<file path="config.mk">
export PLATFORM = ihp-sg13g2
export DESIGN_NAME = signtrunc_flat
export DESIGN_NICKNAME = d
export VERILOG_FILES = /design/src/rtl/signtrunc_if.sv /design/src/rtl/signtrunc.sv /design/src/flat_wrapper.sv
export SDC_FILE = /design/constraint.sdc
export NUM_CORES = 1
export LEC_CHECK = 0
export ABC_AREA = 1
export BUFFER_PORTS_ARGS = -buffer_cell sg13g2_buf_2
export CAP_MARGIN = 20
export CORE_MARGIN = 24
export CORE_UTILIZATION = 49
export CTS_CLUSTER_DIAMETER = 40
export DETAILED_ROUTE_END_ITERATION = 10
export GPL_ROUTABILITY_DRIVEN = 1
export MAX_ROUTING_LAYER = Metal4
export PLACE_DENSITY = 0.8
export SLEW_MARGIN = 20
export SYNTH_ARGS = -nofsm -noshare
export SYNTH_HDL_FRONTEND = slang
export SYNTH_SLANG_ARGS = --single-unit
</file>
<file path="constraint.sdc">
create_clock -name clk -period 1.2 [get_ports clk]
set_input_delay 0.24 -clock clk [delete_from_list [all_inputs] [get_ports clk]]
set_output_delay 0.24 -clock clk [all_outputs]
set_load 0.03 [all_outputs]
</file>
<file path="src/rtl/signtrunc_if.sv">
// Valid/ready bus carrying a wide signed word into the narrowing stage and the
// narrowed word plus its overflow flag out of it.
interface signtrunc_if #(
    parameter int N_IN  = 16,
    parameter int N_OUT = 8
);
    logic              in_valid;
    logic              in_ready;
    logic [N_IN-1:0]   in_data;
    logic              in_sat;
    logic              out_valid;
    logic              out_ready;
    logic [N_OUT-1:0]  out_data;
    logic              out_ovf;

    modport master (
        output in_valid, in_data, in_sat, out_ready,
        input  in_ready, out_valid, out_data, out_ovf
    );

    modport slave (
        input  in_valid, in_data, in_sat, out_ready,
        output in_ready, out_valid, out_data, out_ovf
    );
endinterface

</file>
<file path="src/rtl/signtrunc.sv">
// Pipelined signed narrowing stage: saturates or wraps an N_IN-bit word to N_OUT
// bits, flags overflow, and keeps a saturating count of overflowing words.
module signtrunc #(
    parameter int N_IN  = 16,
    parameter int N_OUT = 8,
    parameter int CNT_W = 16
) (
    input  logic             clk,
    input  logic             rst,
    signtrunc_if.slave       bus,
    input  logic             clr_count,
    output logic [CNT_W-1:0] ovf_count
);

    typedef enum logic [1:0] {
        ST_EMPTY = 2'd0,
        ST_ONE   = 2'd1,
        ST_FULL  = 2'd2
    } state_e;

    // Overflow when the top N_IN-N_OUT+1 bits are not all equal.
    function automatic logic f_ovf(input logic [N_IN-1:0] d);
        logic [N_IN-N_OUT:0] top;
        top = d[N_IN-1:N_OUT-1];
        return ~((&top) | ~(|top));
    endfunction

    function automatic logic [N_OUT-1:0] f_narrow(input logic [N_IN-1:0] d,
                                                  input logic sat);
        logic [N_OUT-1:0] res;
        if (sat && f_ovf(d)) begin
            res = d[N_IN-1] ? {1'b1, {(N_OUT-1){1'b0}}} : {1'b0, {(N_OUT-1){1'b1}}};
        end else begin
            res = d[N_IN-1-(N_IN-N_OUT):0];
        end
        return res;
    endfunction

    state_e           state_q, state_d;
    logic [N_OUT-1:0] or_data_q, or_data_d;
    logic             or_ovf_q, or_ovf_d;
    logic [N_OUT-1:0] sk_data_q, sk_data_d;
    logic             sk_ovf_q, sk_ovf_d;
    logic             in_ready_q, in_ready_d;
    logic             out_valid_q, out_valid_d;
    logic [CNT_W-1:0] cnt_q, cnt_d;

    logic             accept_s;
    logic             xfer_s;
    logic [N_OUT-1:0] new_data_s;
    logic             new_ovf_s;

    // Next-state, storage and counter update from this cycle's handshakes.
    always_comb begin
        accept_s    = bus.in_valid && in_ready_q;
        xfer_s      = out_valid_q && bus.out_ready;
        new_data_s  = f_narrow(bus.in_data, bus.in_sat);
        new_ovf_s   = f_ovf(bus.in_data);
        state_d     = state_q;
        or_data_d   = or_data_q;
        or_ovf_d    = or_ovf_q;
        sk_data_d   = sk_data_q;
        sk_ovf_d    = sk_ovf_q;
        cnt_d       = cnt_q;

        case (state_q)
            ST_EMPTY: begin
                if (accept_s) begin
                    or_data_d = new_data_s;
                    or_ovf_d  = new_ovf_s;
                    state_d   = ST_ONE;
                end else begin
                    state_d   = ST_EMPTY;
                end
            end
            ST_ONE: begin
                if (accept_s && xfer_s) begin
                    or_data_d = new_data_s;
                    or_ovf_d  = new_ovf_s;
                    state_d   = ST_ONE;
                end else if (accept_s) begin
                    sk_data_d = new_data_s;
                    sk_ovf_d  = new_ovf_s;
                    state_d   = ST_FULL;
                end else if (xfer_s) begin
                    state_d   = ST_EMPTY;
                end else begin
                    state_d   = ST_ONE;
                end
            end
            ST_FULL: begin
                // in_ready is low here, so only a drain of OR can happen.
                if (xfer_s) begin
                    or_data_d = sk_data_q;
                    or_ovf_d  = sk_ovf_q;
                    state_d   = ST_ONE;
                end else begin
                    state_d   = ST_FULL;
                end
            end
            default: begin
                state_d = ST_EMPTY;
            end
        endcase

        if (clr_count) begin
            cnt_d = {CNT_W{1'b0}};
        end else if (accept_s && new_ovf_s && (cnt_q != {CNT_W{1'b1}})) begin
            cnt_d = cnt_q + {{(CNT_W-1){1'b0}}, 1'b1};
        end else begin
            cnt_d = cnt_q;
        end

        in_ready_d  = (state_d != ST_FULL);
        out_valid_d = (state_d != ST_EMPTY);
    end

    // State registers with synchronous reset.
    always_ff @(posedge clk) begin
        if (rst) begin
            state_q     <= ST_EMPTY;
            or_data_q   <= {N_OUT{1'b0}};
            or_ovf_q    <= 1'b0;
            sk_data_q   <= {N_OUT{1'b0}};
            sk_ovf_q    <= 1'b0;
            in_ready_q  <= 1'b0;
            out_valid_q <= 1'b0;
            cnt_q       <= {CNT_W{1'b0}};
        end else begin
            state_q     <= state_d;
            or_data_q   <= or_data_d;
            or_ovf_q    <= or_ovf_d;
            sk_data_q   <= sk_data_d;
            sk_ovf_q    <= sk_ovf_d;
            in_ready_q  <= in_ready_d;
            out_valid_q <= out_valid_d;
            cnt_q       <= cnt_d;
        end
    end

    assign bus.in_ready  = in_ready_q;
    assign bus.out_valid = out_valid_q;
    assign bus.out_data  = or_data_q;
    assign bus.out_ovf   = or_ovf_q;
    assign ovf_count     = cnt_q;

endmodule

</file>
<file path="src/flat_wrapper.sv">
// flat-port wrapper written by rule: the top's interface ports become plain ports
module signtrunc_flat 
#(
    parameter int N_IN  = 16,
    parameter int N_OUT = 8,
    parameter int CNT_W = 16
)
  (clk, rst, clr_count, ovf_count, bus_in_valid, bus_in_data, bus_in_sat, bus_out_ready, bus_in_ready, bus_out_valid, bus_out_data, bus_out_ovf);
  signtrunc_if #(.N_IN(N_IN), .N_OUT(N_OUT)) bus_i ();
  input  logic clk;
  input  logic rst;
  input  logic clr_count;
  output logic [CNT_W-1:0] ovf_count;
  input wire logic [$bits(bus_i.in_valid)-1:0] bus_in_valid;
  input wire logic [$bits(bus_i.in_data)-1:0] bus_in_data;
  input wire logic [$bits(bus_i.in_sat)-1:0] bus_in_sat;
  input wire logic [$bits(bus_i.out_ready)-1:0] bus_out_ready;
  output wire logic [$bits(bus_i.in_ready)-1:0] bus_in_ready;
  output wire logic [$bits(bus_i.out_valid)-1:0] bus_out_valid;
  output wire logic [$bits(bus_i.out_data)-1:0] bus_out_data;
  output wire logic [$bits(bus_i.out_ovf)-1:0] bus_out_ovf;
  assign bus_i.in_valid = bus_in_valid;
  assign bus_i.in_data = bus_in_data;
  assign bus_i.in_sat = bus_in_sat;
  assign bus_i.out_ready = bus_out_ready;
  assign bus_in_ready = bus_i.in_ready;
  assign bus_out_valid = bus_i.out_valid;
  assign bus_out_data = bus_i.out_data;
  assign bus_out_ovf = bus_i.out_ovf;
  signtrunc #(.N_IN(N_IN), .N_OUT(N_OUT), .CNT_W(CNT_W)) u_core (.clk(clk), .rst(rst), .bus(bus_i), .clr_count(clr_count), .ovf_count(ovf_count));
endmodule
</file>
==> flow_summary.json, run 1 <==
{
  "critPathKind": "reg2reg",
  "fmax_mhz": 750,
  "violations": "setup timing",
  "grt.total_usage_pct": 8.31,
  "period_minus_slack_ps": 1330,
  "ys_seq_area_share_pct": 50.0,
  "netlist.area_leader.share_pct": 50.0,
  "clk_latency_ps": 230,
  "io_pins": 49,
  "grt_setup_unrepaired": "yes",
  "utilization_pct": 69.7,
  "top_usage_layer": "Metal2",
  "grt.metal2_usage_pct": 14.4,
  "hold_viol": 0,
  "initialDrtViolationCount": 111,
  "yosys_register_bits": 38,
  "taps": 0,
  "cts_tree": "built",
  "rows": 22,
  "synth_common_cells": "a21oi_1 (40), nand2_1 (39), dfrbpq_1 (38)",
  "r2r-start": "u_core.ovf_count[0]",
  "crit_required_ps": 1310,
  "syn-mean-instance-area_um2": 14.3,
  "crit_path_end_kind": "flip-flop",
  "io_buffers": 48,
  "clk_pin_slew_worst_paths_ps": 50,
  "arrival_ps": 1440,
  "finalClockSkew_ps": 7.56,
  "grt_pass1_wl_um": 12200,
  "max_cap_violations": 0,
  "yosysUniqueCellTypes": 24,
  "avgRoutedWirePerCell_um": 18.5,
  "dpl.hpwl_um": 6030,
  "cts.sinks": 38,
  "cp-start-kind": "flip-flop",
  "diodes": 0,
  "netlist_area_mm2": 0.00372,
  "holdCritPathClass": "in2reg",
  "cts-root-buf": "buf_4",
  "finalCritPeriodShare_pct": 111,
  "status": "complete, but fails checks",
  "tightest_slew_ps": 193,
  "h-tree-depth": 3,
  "synth_area_leader_cell": "dfrbpq_1",
  "drv_fanout": 0,
  "final_net_count": 430,
  "whs_ps": 166,
  "clockBufferDepth": 2,
  "synth_cells": 260,
  "relSlewSlack_pct": 92.3,
  "vias": 2022,
  "die_w_um": 135,
  "layout_setup_ws_ps": -134,
  "drive_above_1_share_pct": 19.9,
  "ant_nets": 0,
  "total_power_mw": 2.65,
  "grt_use_metal3_pct": 10.0,
  "power_leakage_nw": 164,
  "dieArea_mm2": 0.0183,
  "slew_violations": 0,
  "start_util_pct": 51.5,
  "wl_um": 7620,
  "synth.most_common_cell": "a21oi_1",
  "area_delta_synth_final_pct": 35.2,
  "ys.flop_type": "dfrbpq_1",
  "grt_max_degree": 9,
  "powerDensity_mw_per_mm2": 525,
  "setup_viol": 16,
  "path_max_fanout": 6,
  "yosys_warnings": 1,
  "cts_buffers": 9,
  "nFillCells": 368,
  "place.gp.congestion": 0.637,
  "drc": 0,
  "grt_overflow": 0,
  "crit_path_start": "u_core.ovf_count[0]",
  "cts_hold_buf": 0,
  "stdcell_count": 413,
  "placed_cells": 383,
  "fp.dieH_um": 135,
  "hold_start": "rst",
  "grt_use_metal4_pct": 0,
  "antenna_found_initial": 0,
  "grt_pass1_vias": 2128,
  "synth_area_leaders": "dfrbpq_1 (50%), a21oi_1 (9.7%), nand2_1 (7.6%), o21ai_1 (6.1%), inv_1 (4.8%)",
  "core_area_mm2": 0.00722,
  "routed_via_density": 4.90,
  "ir_worst_vdd_v": 0.0133,
  "first_pass_iters": 4
}
where the power goes:
part,switching [mW],internal (mW)
logic,0.147,0.0889
registers,0.0137,1.76
clock network,0.304,0.327
total,0.465,2.18
layout by cell type, fill, tap and decap left out, types with 4 or more instances in the layout:
| cell | instances |
|---|---|
| buf_1 | 57 |
| buf_2 | 53 |
| a21oi_1 | 40 |
| tiehi | 38 |
| nand2_1 | 37 |
| inv_1 | 34 |
| dfrbpq_1 | 34 |
| o21ai_1 | 25 |
| nor2_1 | 18 |
| nand3_1 | 15 |
| nor2b_1 | 13 |
| buf_4 | 12 |
| nand4_1 | 5 |
| nand2_2 | 4 |
| xnor2_1 | 4 |
| dfrbpq_2 | 4 |
repair_timing:
item,4_1_cts,5_1_grt
resized for setup,3,2
setup buffers,11,4
pin swaps,3,2
endpoints found under the setup margin,15,16
stage by stage:
step / cell area (µm²) / TNS [ps] / worst slack [ps]
global placement: 4740 / -825 / -94.3
floorplan: 4000 / -953 / -92.1
CTS: 5010 / -1240 / -117
detailed placement: 4740 / -1880 / -114
global route: 5030 / -3890 / -285
finish: 5030 / -1550 / -134
worst max-delay path: stages (launching register included):
cell and delay (ps):
dfrbpq_2 190, nand2_2 50, nor3_2 90, nand4_1 140, buf_1 110, nor3_2 90, nand4_1 170, buf_4 130
buf_1 70, nand2_1 50, nand2_1 50, nor2b_1 70
area by class of cell:
type / count / area [µm²] / share of cell area [%]
timing repair buffer: 110 / 949 / 18.8
clock buffer: 14 / 167 / 3.32
clock inverter: 2 / 10.9 / 0.216
inverter: 34 / 189 / 3.75
tie: 38 / 276 / 5.48
sequential: 38 / 1870 / 37.1
multi-input combinational: 177 / 1570 / 31.3
registers in the layout (all words and copies together) (netlist names):
name,count
u_core.state_q,2
u_core.bus.out_ovf,1
u_core.sk_data_q,8
u_core.bus.out_data,8
u_core.bus.out_valid,1
u_core.ovf_count,16
u_core.sk_ovf_q,1
u_core.bus.in_ready,1
path summary, 6_finish.rpt:
check,end,slack (ps),depth (start not counted)
setup reg to reg,u_core.ovf_count[2],-130,11
setup / recovery,u_core.ovf_count[2],-130,11
hold / removal,u_core.bus.out_valid,170,2
hold reg to reg,u_core.bus.out_data[4],340,2
per-layer routing:
layer / vias up / wire length [µm]
Metal3: 43 / 3480
Metal5: - / 0
Metal1: 1135 / -
Metal2: 844 / 3950
Metal4: 0 / 187
kinds of logic after synthesis:
logic type / Yosys count / share of synthesized area (%)
other cells: 1 / 0.195
simple gates: 107 / 24.1
xor+xnor: 5 / 1.95
compound gates: 65 / 15.8
flops: 38 / 50.0
buf+inv: 44 / 7.89
Note: power is estimated with default switching activity, not from simulation.
==> run 2: changes to the inputs <==
--- a/config.mk
+++ b/config.mk
@@ -9,12 +9,12 @@
 export BUFFER_PORTS_ARGS = -buffer_cell sg13g2_buf_2
 export CAP_MARGIN = 20
 export CORE_MARGIN = 24
-export CORE_UTILIZATION = 49
+export CORE_UTILIZATION = 55
 export CTS_CLUSTER_DIAMETER = 40
 export DETAILED_ROUTE_END_ITERATION = 10
 export GPL_ROUTABILITY_DRIVEN = 1
 export MAX_ROUTING_LAYER = Metal4
-export PLACE_DENSITY = 0.8
+export PLACE_DENSITY_LB_ADDON = 0.12
 export SLEW_MARGIN = 20
 export SYNTH_ARGS = -nofsm -noshare
 export SYNTH_HDL_FRONTEND = slang
==> constraint.sdc (replaced) <==
create_clock -name clk -period 1.5 [get_ports clk]
set_input_delay 0.3 -clock clk [delete_from_list [all_inputs] [get_ports clk]]
set_output_delay 0.3 -clock clk [all_outputs]
set_load 0.03 [all_outputs]
==> flow_summary.json, run 2 (synthesis gave the netlist of run 1 again) <==
{
  "grt_setup_unrepaired": "no",
  "fin_tns_setup_ps": 0,
  "dieArea_mm2": 0.0170,
  "critPathKind": "reg2reg",
  "fmax_mhz": 726,
  "drc": 0,
  "vias": 1867,
  "reg2reg_to": "u_core.ovf_count[15]",
  "cts.sinks": 38,
  "grt_overflow": 0,
  "arrival_ps": 1470,
  "powerDensity_mw_per_mm2": 442,
  "r2r-start": "u_core.ovf_count[0]",
  "avgRoutedWirePerCell_um": 19.9,
  "ir_worst_vdd_v": 0.00695,
  "diodes": 0,
  "drive_above_1_share_pct": 19.2,
  "fin_area_mm2": 0.00466,
  "dpl.hpwl_um": 5940,
  "final_cell_mix": "buf_2 (52), a21oi_1 (40), nand2_1 (39), tiehi (38), dfrbpq_1 (36)",
  "routed_via_density": 5.06,
  "wl_metal2_um": 3910,
  "utilization_pct": 71.5,
  "grt.total_usage_pct": 8.47,
  "clk_latency_ps": 220,
  "cts-root-buf": "buf_4",
  "ant_nets": 0,
  "largest_reg_flops": 16,
  "tightest_slew_ps": 324,
  "die_w_um": 130,
  "grt_max_degree": 9,
  "holdCritPathClass": "in2reg",
  "multi_input_area_mm2": 0.00156,
  "fp.dieH_um": 130,
  "metal4_length_um": 105,
  "relSlewSlack_pct": 87.1,
  "first_pass_iters": 4,
  "hold_viol": 0,
  "final_common_cell": "buf_2",
  "start_util_pct": 57.1,
  "core_area_mm2": 0.00652,
  "cts_hold_buf": 0,
  "power_leakage_nw": 135,
  "taps": 0,
  "crit_path_end_kind": "flip-flop",
  "cts_buffers": 9,
  "antenna_found_initial": 0,
  "drv_fanout": 0,
  "area_delta_synth_final_pct": 25.1,
  "finalClockSkew_ps": 5.97,
  "total_power_mw": 2.06,
  "path_max_fanout": 4,
  "slew_violations": 0,
  "hold_depth": 2,
  "clk_pin_slew_worst_paths_ps": 40,
  "h-tree-depth": 3,
  "status": "finished clean",
  "grt_pass1_wl_um": 11900,
  "hold_start": "rst",
  "crit_required_ps": 1590,
  "cp-start-kind": "flip-flop",
  "io_pins": 49,
  "min_to": "u_core.state_q[1]",
  "cts_tree": "built",
  "period_minus_slack_ps": 1380,
  "wl_metal3_um": 3340,
  "whs_ps": 232,
  "clockBufferDepth": 2,
  "rr_worst_depth": 10,
  "worst-r2r-setup-slack_ps": 120,
  "max_cap_violations": 0,
  "place.gp.congestion": 0.637,
  "nFillCells": 337,
  "initialDrtViolationCount": 74,
  "setup_viol": 0,
  "io_buffers": 48,
  "place_area_mm2": 0.00450,
  "wl_um": 7360,
  "final_net_count": 391,
  "finalCritPeriodShare_pct": 91.8,
  "grt_pass1_vias": 1994,
  "rows": 21,
  "ff_latch_area_mm2": 0.00187
}
==> run 2: critical path: stages (launching register included) <==
cell	delay, ps
dfrbpq_2	210
nand2_2	70
nor3_2	110
nand4_1	170
buf_2	130
nor2_2	60
nand2_1	80
nor2b_2	80
nand3_1	130
nand2b_1	130
a21oi_1	80
==> run 2: how the worst max path moves through the flow <==
stage / start / slack, ps / end / depth (start not counted)
final: u_core.ovf_count[0] / 120 / u_core.ovf_count[15] / 10
after global routing: u_core.ovf_count[0] / 10 / u_core.ovf_count[10] / 10
after CTS: u_core.ovf_count[0] / 100 / u_core.ovf_count[15] / 10
after global placement: bus_in_data[7] / 150 / u_core.bus.out_data[1] / 10
after floorplan: u_core.ovf_count[0] / 140 / u_core.ovf_count[11] / 10
after detailed placement: bus_in_data[7] / 70 / u_core.sk_data_q[1] / 10
==> run 2: through the flow <==
step,worst slack (ps),instances
after CTS,103,368
after global placement,155,357
after global routing,9.91,369
after floorplan,144,297
after detailed placement,71.3,357
final,123,369
==> run 2: layer usage <==
metal	up-vias	track usage, %	share of wire, %
Metal4	0	0.187	1.4
Metal5	-	-	0
Metal2	786	15.0	53
Metal3	24	9.85	45
Metal1	1057	-	-
==> run 2: cell type report <==
| cell class | count | share of cell area [%] |
|---|---|---|
| Multi-Input combinational cell | 177 | 33.6 |
| Clock inverter | 2 | 0.234 |
| Timing Repair Buffer | 71 | 13.4 |
| Tie cell | 38 | 5.92 |
| Clock buffer | 9 | 2.80 |
| Inverter | 34 | 4.01 |
| Sequential cell | 38 | 40.0 |
==> run 2: report_power, final <==
| group | internal (mW) | total [mW] | switching, mW |
|---|---|---|---|
| Sequential | 1.41 | 1.42 | 0.0119 |
| Clock | 0.224 | 0.454 | 0.231 |
| Combinational | 0.0627 | 0.179 | 0.116 |
| Total | 1.70 | 2.06 | 0.359 |
==> run 2: repair_timing <==
action                                 4_1_cts  5_1_grt
endpoints found under the hold margin        0        0
setup endpoints to repair                    0        2
setup buffers                                0        1
resized for setup                            0        4
==> run 3: changes to the inputs <==
--- a/config.mk
+++ b/config.mk
@@ -8,7 +8,7 @@
 export ABC_AREA = 1
 export BUFFER_PORTS_ARGS = -buffer_cell sg13g2_buf_2
 export CAP_MARGIN = 20
-export CORE_MARGIN = 24
+export CORE_MARGIN = 20
 export CORE_UTILIZATION = 55
 export CTS_CLUSTER_DIAMETER = 40
 export DETAILED_ROUTE_END_ITERATION = 10
==> flow_summary.json, run 3 (synthesis gave the netlist of run 1 again) <==
{
  "vias": 1866,
  "final_common_cell": "buf_2",
  "rows": 21,
  "dp_slack_ps": 57.2,
  "cts_buffers": 9,
  "io_pins": 49,
  "min_to": "u_core.state_q[1]",
  "largest_reg_flops": 16,
  "drive_above_1_share_pct": 18.2,
  "place_area_mm2": 0.00448,
  "crit_buf_inv": 3,
  "crit_required_ps": 1600,
  "ir_worst_vdd_v": 0.00271,
  "h-tree-depth": 3,
  "setup_viol": 0,
  "cts_hold_buf": 0,
  "slew_violations": 0,
  "area_delta_synth_final_pct": 24.5,
  "grt_max_degree": 9,
  "clkPwrFrac_pct": 22.2,
  "place.gp.congestion": 0.655,
  "power_switching_mw": 0.359,
  "path_cells": "inv_1 -> nor3_2 -> nand4_1 -> buf_1 -> nor3_2 -> nand4_1 -> buf_2 -> nand2_1 -> nand2_1 -> a21oi_1",
  "grt_pass1_wl_um": 11800,
  "diodes": 0,
  "hold_start": "rst",
  "antenna_found_initial": 0,
  "dieArea_mm2": 0.0150,
  "relSlewSlack_pct": 91.7,
  "layout_setup_ws_ps": 97.9,
  "arrival_ps": 1500,
  "period_minus_slack_ps": 1400,
  "holdCritPathClass": "in2reg",
  "avgRoutedWirePerCell_um": 19.6,
  "tightest_slew_ps": 207,
  "clk_latency_ps": 230,
  "finalCritPeriodShare_pct": 93.5,
  "fp.dieH_um": 122,
  "clockBufferDepth": 2,
  "start_util_pct": 57.1,
  "final_net_count": 391,
  "ant_nets": 0,
  "seq_power_share_pct": 69.2,
  "reg2reg_to": "u_core.ovf_count[1]",
  "r2r-start": "u_core.ovf_count[3]",
  "status": "finished clean",
  "die_w_um": 122,
  "initialDrtViolationCount": 68,
  "taps": 0,
  "rr_worst_depth": 10,
  "crit_path_start": "u_core.ovf_count[3]",
  "dpl.hpwl_um": 5870,
  "cts_tree": "built",
  "cp_top_family": "simple AND/OR/NAND/NOR gates",
  "fmax_mhz": 713,
  "clk_pin_slew_worst_paths_ps": 40,
  "max_cap_violations": 0,
  "switching_share_pct": 17.5,
  "cts-root-buf": "buf_4",
  "slowest_delay_ps": 200,
  "grt_pass1_vias": 1967,
  "slowest_stage": "dfrbpq_1",
  "internal-power_mw": 1.70,
  "final_cell_mix": "buf_2 (50), a21oi_1 (40), nand2_1 (39), tiehi (38), dfrbpq_1 (36)",
  "core_area_mm2": 0.00652,
  "drc": 0,
  "routed_via_density": 5.06,
  "drv_fanout": 0,
  "power_frac_comb_pct": 8.5,
  "wl_um": 7230,
  "hold_depth": 2,
  "finalClockSkew_ps": 3.34,
  "cts.sinks": 38,
  "grt.total_usage_pct": 10.0,
  "io_buffers": 48,
  "utilization_pct": 71.2,
  "grt_overflow": 0,
  "cp-start-kind": "flip-flop",
  "hold_viol": 0,
  "path_max_fanout": 8,
  "worst-r2r-setup-slack_ps": 100,
  "crit_path_end_kind": "flip-flop",
  "fin_area_mm2": 0.00464,
  "powerDensity_mw_per_mm2": 443,
  "critPathKind": "reg2reg",
  "first_pass_iters": 4,
  "power_leakage_nw": 135
}
-- run 3: cell types whose count changed in the layout (fill, tap and decap cells not counted) --
cell,change
buf_1,+3
buf_2,-2
buf_8,-1
nor2_1,+1
nor2_2,-1
-- run 3: worst max-delay path by stage --
| stage | endpoint | cells past startpoint |
|---|---|---|
| 2_1_floorplan | u_core.ovf_count[11] | 10 |
| 3_3_place_gp | u_core.ovf_count[0] | 11 |
| 3_5_place_dp | u_core.ovf_count[1] | 10 |
| 4_1_cts | u_core.ovf_count[14] | 11 |
| 5_1_grt | u_core.ovf_count[1] | 10 |
| 6_report | u_core.ovf_count[1] | 10 |
-- run 3: metrics by stage --
step / total power [mW] / setup TNS (ps) / std cells / hold WS [ps]
2_1_floorplan: 1.55 / 0 / 297 / 310
3_3_place_gp: 1.61 / 0 / 356 / 304
3_5_place_dp: 1.61 / 0 / 356 / 315
4_1_cts: 2.06 / 0 / 367 / 217
5_1_grt: 2.13 / -36.2 / 369 / 211
6_report: 2.06 / 0 / 369 / 226
-- run 3: timing repair --
item,4_1_cts,5_1_grt
setup endpoints to repair,0,9
setup buffers,0,2
gates resized for setup,0,2
-- run 3: area by class of cell --
cell class | instances | area [µm²]
clock buffers | 9 | 131
clock inverters | 2 | 10.9
flip-flops and latches | 38 | 1870
tie cells | 38 | 276
fillers | 335 | 1880
repair buffers | 71 | 606
multi-input cells | 177 | 1560
inverters | 34 | 187
-- run 3: routing by layer --
metal   up-vias  global-route usage [%]  wire (µm)
Metal5        -                       -          0
Metal4        0                       0        121
Metal1     1054                       -          -
Metal3       22                    11.5       3140
Metal2      790                    18.1       3970
-- run 3: power groups by stage --
| stage | Clock [mW] | Sequential (mW) | Combinational, mW |
|---|---|---|---|
| CTS | 0.466 | 1.42 | 0.174 |
| finish | 0.457 | 1.42 | 0.176 |
| floorplan | 0 | 1.46 | 0.0854 |
| global placement | 0 | 1.44 | 0.169 |
| global route | 0.508 | 1.42 | 0.199 |
| detailed placement | 0 | 1.44 | 0.174 |
